### config.mk
export PLATFORM = ihp-sg13g2
export DESIGN_NAME = hazard_mem_controller
export DESIGN_NICKNAME = d
export VERILOG_FILES = /design/src/rtl/hazard_mem_controller.sv
export SDC_FILE = /design/constraint.sdc
export NUM_CORES = 1
export LEC_CHECK = 0
export BUFFER_PORTS_ARGS = -buffer_cell sg13g2_buf_1
export CAP_MARGIN = 0
export CORE_MARGIN = 22
export CORE_UTILIZATION = 44
export CTS_CLUSTER_DIAMETER = 60
export DETAILED_ROUTE_END_ITERATION = 16
export GPL_TIMING_DRIVEN = 0
export PLACE_DENSITY_LB_ADDON = 0.3
export SLEW_MARGIN = 20
export SYNTH_ARGS = -nofsm -noshare
export SYNTH_HDL_FRONTEND = slang
export SYNTH_SLANG_ARGS = --single-unit
### constraint.sdc
create_clock -name clk -period 1.5 [get_ports clk]
set_clock_uncertainty 0.1 [all_clocks]
set_input_delay 0.375 -clock clk [delete_from_list [all_inputs] [get_ports clk]]
set_output_delay 0.375 -clock clk [all_outputs]
set_load 0.05 [all_outputs]
### src/rtl/hazard_mem_controller.sv
// hazard_mem_controller
//  Hazard and sequencing control for the 5-stage RISC-V pipeline. It produces the
//  stall, flush and forwarding controls for the F/D/E/M/W pipeline registers. It
//  also runs an IDLE/WAIT handshake FSM that freezes the pipeline while a
//  multi-cycle data memory access is outstanding, bubbling MEM->WB until the data
//  returns or the access times out.
//  Ports:
//   clk, rst                      clock (rising edge), async active-high reset
//   Rs1D, Rs2D / Rs1E, Rs2E       source registers in Decode / Execute
//   RdE, RdM, RdW                 destination registers in E / M / W
//   ResultSrcE                    2'b01 marks a load in Execute
//   RegWriteM, RegWriteW          M / W instruction writes the register file
//   PCSrcE                        taken branch/jump resolved in Execute
//   MemReqM, MemReadyM            data memory request / completion
//   StallF..StallM                hold the corresponding pipeline register
//   FlushD, FlushE, FlushW        clear the corresponding pipeline register
//   ForwardAE, ForwardBE          00 RF, 10 from M, 01 from W
//   MemStartM                     one-cycle request strobe to data memory
//   MemErr                        sticky access-timeout flag
//   StallCycles                   saturating count of stalled cycles
module hazard_mem_controller #(
    parameter int unsigned CNT_W    = 16,
    parameter int unsigned MAX_WAIT = 15
) (
    input  logic             clk,
    input  logic             rst,
    input  logic [4:0]       Rs1D,
    input  logic [4:0]       Rs2D,
    input  logic [4:0]       Rs1E,
    input  logic [4:0]       Rs2E,
    input  logic [4:0]       RdE,
    input  logic [4:0]       RdM,
    input  logic [4:0]       RdW,
    input  logic [1:0]       ResultSrcE,
    input  logic             RegWriteM,
    input  logic             RegWriteW,
    input  logic             PCSrcE,
    input  logic             MemReqM,
    input  logic             MemReadyM,
    output logic             StallF,
    output logic             StallD,
    output logic             StallE,
    output logic             StallM,
    output logic             FlushD,
    output logic             FlushE,
    output logic             FlushW,
    output logic [1:0]       ForwardAE,
    output logic [1:0]       ForwardBE,
    output logic             MemStartM,
    output logic             MemErr,
    output logic [CNT_W-1:0] StallCycles
);

    localparam int unsigned WCNT_W = $clog2(MAX_WAIT + 1);

    typedef enum logic [0:0] {
        S_IDLE = 1'b0,
        S_WAIT = 1'b1
    } state_t;

    state_t              state, next_state;
    logic [WCNT_W-1:0]   wcnt, next_wcnt;
    logic                mem_stall;
    logic                lw_stall;
    logic                set_err;

    // Operand forwarding; M has priority over W, x0 is never forwarded
    always_comb begin
        ForwardAE = 2'b00;
        ForwardBE = 2'b00;
        if (RegWriteM && (RdM != 5'd0) && (RdM == Rs1E))
            ForwardAE = 2'b10;
        else if (RegWriteW && (RdW != 5'd0) && (RdW == Rs1E))
            ForwardAE = 2'b01;
        if (RegWriteM && (RdM != 5'd0) && (RdM == Rs2E))
            ForwardBE = 2'b10;
        else if (RegWriteW && (RdW != 5'd0) && (RdW == Rs2E))
            ForwardBE = 2'b01;
    end

    // Load-use hazard: a load in E feeds an operand of the instruction in D
    always_comb begin
        lw_stall = (ResultSrcE == 2'b01) && (RdE != 5'd0) &&
                   ((RdE == Rs1D) || (RdE == Rs2D));
    end

    // Memory wait-state FSM: state register
    always_ff @(posedge clk or posedge rst) begin
        if (rst) begin
            state <= S_IDLE;
            wcnt  <= '0;
        end else begin
            state <= next_state;
            wcnt  <= next_wcnt;
        end
    end

    // Memory wait-state FSM: next state, strobe, stall and timeout
    always_comb begin
        next_state = state;
        next_wcnt  = wcnt;
        MemStartM  = 1'b0;
        mem_stall  = 1'b0;
        set_err    = 1'b0;
        unique case (state)
            S_IDLE: begin
                MemStartM = MemReqM;
                if (MemReqM && !MemReadyM) begin
                    mem_stall  = 1'b1;
                    next_state = S_WAIT;
                    next_wcnt  = '0;
                end
            end
            S_WAIT: begin
                // The held instruction keeps MemReqM high; no re-strobe here
                if (MemReadyM) begin
                    next_state = S_IDLE;
                end else if (wcnt == WCNT_W'(MAX_WAIT)) begin
                    // Abandon the access and let the pipeline move on
                    set_err    = 1'b1;
                    next_state = S_IDLE;
                end else begin
                    mem_stall = 1'b1;
                    next_wcnt = wcnt + WCNT_W'(1);
                end
            end
            default: begin
                next_state = S_IDLE;
                next_wcnt  = '0;
            end
        endcase
    end

    // Pipeline controls; an outstanding memory access overrides load-use and branch
    always_comb begin
        StallF = 1'b0;
        StallD = 1'b0;
        StallE = 1'b0;
        StallM = 1'b0;
        FlushD = 1'b0;
        FlushE = 1'b0;
        FlushW = 1'b0;
        if (mem_stall) begin
            StallF = 1'b1;
            StallD = 1'b1;
            StallE = 1'b1;
            StallM = 1'b1;
            FlushW = 1'b1;
        end else begin
            StallF = lw_stall;
            StallD = lw_stall;
            FlushD = PCSrcE;
            FlushE = lw_stall | PCSrcE;
        end
    end

    // Sticky timeout flag
    always_ff @(posedge clk or posedge rst) begin
        if (rst)
            MemErr <= 1'b0;
        else if (set_err)
            MemErr <= 1'b1;
    end

    // Saturating stall-cycle performance counter
    always_ff @(posedge clk or posedge rst) begin
        if (rst)
            StallCycles <= '0;
        else if ((mem_stall || lw_stall) && (StallCycles != {CNT_W{1'b1}}))
            StallCycles <= StallCycles + CNT_W'(1);
    end

endmodule

==> flow_summary.toml <==
[clock_network]
clkTransAtPathRegs_ps = 40
cts_hold_buf = 0
cts.sinks = 22
clock_path_buffers = 2
cts_root_buffer = "buf_4"
cts_tree = "done"
cts_max_level = 2
clk_latency_ps = 190
cts_buffers = 5

[floorplan]
ios = 73
die_w_um = 120.9
core_area_um2 = 5806
die_y_um = 120.9
taps = 0
row_count = 20
die-area_um2 = 14620
start_util_pct = 44.81

[placement]
place_ws_ps = -931.0
place_area_um2 = 3299
dp.cells = 238
dp_hpwl_mm = 5.118
gp_congestion = 0.6058
port_buffers = 72

[finish]
diodes = 0
final_area_um2 = 4471
final_cell_count_no_fill = 285
drive_gt1_share_pct = 23.51
nets = 329
syn2layout_area_growth_pct = 71.83

[pwr]
switching_power_mw = 0.5154
seqPwrFrac_pct = 53.2
power.share.switching_pct = 27.91
internal-power_mw = 1.331
ir_drop_v = 0.006006
p_clk_share_pct = 13.8
cellPowerDensity_nw_per_um2 = 413.0
comb_power_share_pct = 33.1
cellLeakagePower_nw = 134.3

[critical_path]
worst_setup_path_end_kind = "output pin"
rr_worst_depth = 19
critPathLaunchType = "input port"
crit_path_start = "RdE[4]"
critPathArrivalTime_ps = 1430
worstPathRequired_ps = 1020
r2r-start = "wcnt[0]"
critPathKind = "input port to output pin"
cp_max_fo = 3

[synthesis]
synth_cell_types = 28
syn-num-nets = 203
synth.area.top_cells = "dfrbpq_1 41%, xor2_1 13%, xnor2_1 9.5%"
yosys.cell_count.top_type = "xor2_1"
synth_top_area_share_pct = 41.42
postSynthCellCount = 159
synth-warning-count = 1
synth-seq-area-share_pct = 41.42
synthFlopType = "dfrbpq_1"
post-synth-top-area-cell = "dfrbpq_1"
ys_seq_elements = 22
synth_area_um2 = 2602
syn_avg_cell_area_um2 = 16.36
netlist_top_cells_count = "24 x xor2_1, 22 x dfrbpq_1, 17 x xnor2_1, 10 x nand3_1, 10 x nand4_1"

[timing]
slew-limit-headroom_pct = 90.54
slew_viol_final = 0
hold_viol_final = 0
final-setup-viol-count = 28
finalCritPeriodShare_pct = 126.8
rsz0062_at_grt = "yes"
min_period_ps = 1902
clock.fmax_mhz = 525.9
fin_ws_ps = -401.5
drv_fanout = 0
tightestPinTransition_ps = 237.3

[worst_hold_path]
holdPathStages = 2
hp-start = "MemErr"
min_path_type = "flop to flop"

[job]
drv_cap = 0

[detailed_routing]
drcViolationCount = 0
drtPass1Iterations = 4
first_iter_violations = 82
drt-total-wl_mm = 8.485
antenna_left = 0
viasPerCell = 5.919
vias = 1687
wl_per_cell_um = 29.77

[global_routing]
grt_pass1_vias = 1554
grt_util_all_layers_pct = 7.195
grt_antenna_before_repair = 0
grt_first_pass_wirelength_mm = 11.10
grt_max_degree = 9
gr-total-overflow = 0

[run_status]
run_status = "finished, violations left"
violations = "negative setup slack"
through the flow:
step | utilization (%) | hold WS (ps) | power [mW] | setup TNS [ps]
2_1_floorplan | - | 177.2 | 1.296 | -524.9
3_3_place_gp | 55.94 | 172.3 | 1.420 | -2601
3_5_place_dp | 56.81 | 172.4 | 1.433 | -8540
4_1_cts | 70.69 | 183.6 | 1.774 | -2442
5_1_grt | 77.00 | 213.9 | 1.904 | -5295
6_report | 77.00 | 180.6 | 1.846 | -3935
cell type report:
| type | instances | area (µm²) |
|---|---|---|
| clock buffer | 5 | 72.58 |
| sequential | 22 | 1085 |
| fill | 227 | 1335 |
| inverter | 6 | 34.47 |
| buffer | 5 | 123.4 |
| multi-input combinational | 125 | 1499 |
| timing repair buffer | 120 | 1646 |
| clock inverter | 2 | 10.89 |
sequential cells by signal (all words and copies together) (netlist names):
signal       count
StallCycles     16
wcnt             4
MemErr           1
state            1
per-layer routing:
layer | vias up | routed length [µm] | track usage (%)
Metal5 | - | 0 | 0
Metal4 | 0 | 401 | 0.03364
Metal3 | 72 | 3454 | 10.98
Metal2 | 794 | 4629 | 18.80
Metal1 | 821 | - | -
path summary, 6_finish.rpt:
| kind | slack [ps] | to |
|---|---|---|
| setup / recovery | -400 | StallF |
| hold / removal | 180 | MemErr |
| setup reg to reg | -250 | MemErr |
| hold reg to reg | 180 | MemErr |
| max in group asynchronous | 560 | StallCycles[3] |
| min in group asynchronous | 440 | wcnt[1] |
power by group through the flow:
stage               Sequential, mW  Clock (mW)  Combinational, mW
floorplan                     1.10           0              0.194
global placement             0.988           0              0.432
detailed placement           0.989           0              0.444
CTS                          0.983       0.257              0.534
global route                 0.989       0.277              0.639
finish                       0.982       0.254              0.610
worst max-delay path, cell delays in order:
cell	delay, ps
buf_1	100
xor2_1	120
nor2_1	90
a22oi_1	130
o21ai_1	140
buf_4	140
buf_16	70
buf_16	60
buf_16	60
buf_16	60
buf_16	70
repair_timing:
action	4_1_cts	5_1_grt
setup endpoints to repair	26	27
resized for setup	70	35
setup buffers	30	15
pin swaps	24	18
logic make-up (layout without fill, tap and decap cells):
group,after synthesis,after routing,share of synthesized area (%)
compound gates,18,18,6.763
xor+xnor,41,41,22.87
buf+inv,12,138,3.347
flops,22,22,41.42
mux,2,2,1.395
simple gates,64,64,24.20
cell usage in the layout, fill, tap and decap left out, types with 2 or more instances in the layout:
cell       n
nor2b_2    2
nand2b_1   6
nor4_2     4
buf_8     21
nand4_1   10
buf_4      6
a21oi_1    5
mux2_1     2
and2_2     2
dfrbpq_1  18
nor3_1     2
or4_1      5
xnor2_1   17
buf_2      9
nor2b_1    3
and2_1     2
nand2_1    6
buf_16    13
a21o_1     2
buf_1     81
dfrbpq_2   4
nand3_1   10
xor2_1    24
nor2_1     6
o21ai_1    9
nand2_2    2
inv_1      7
Power figures use the tool's default switching activity.
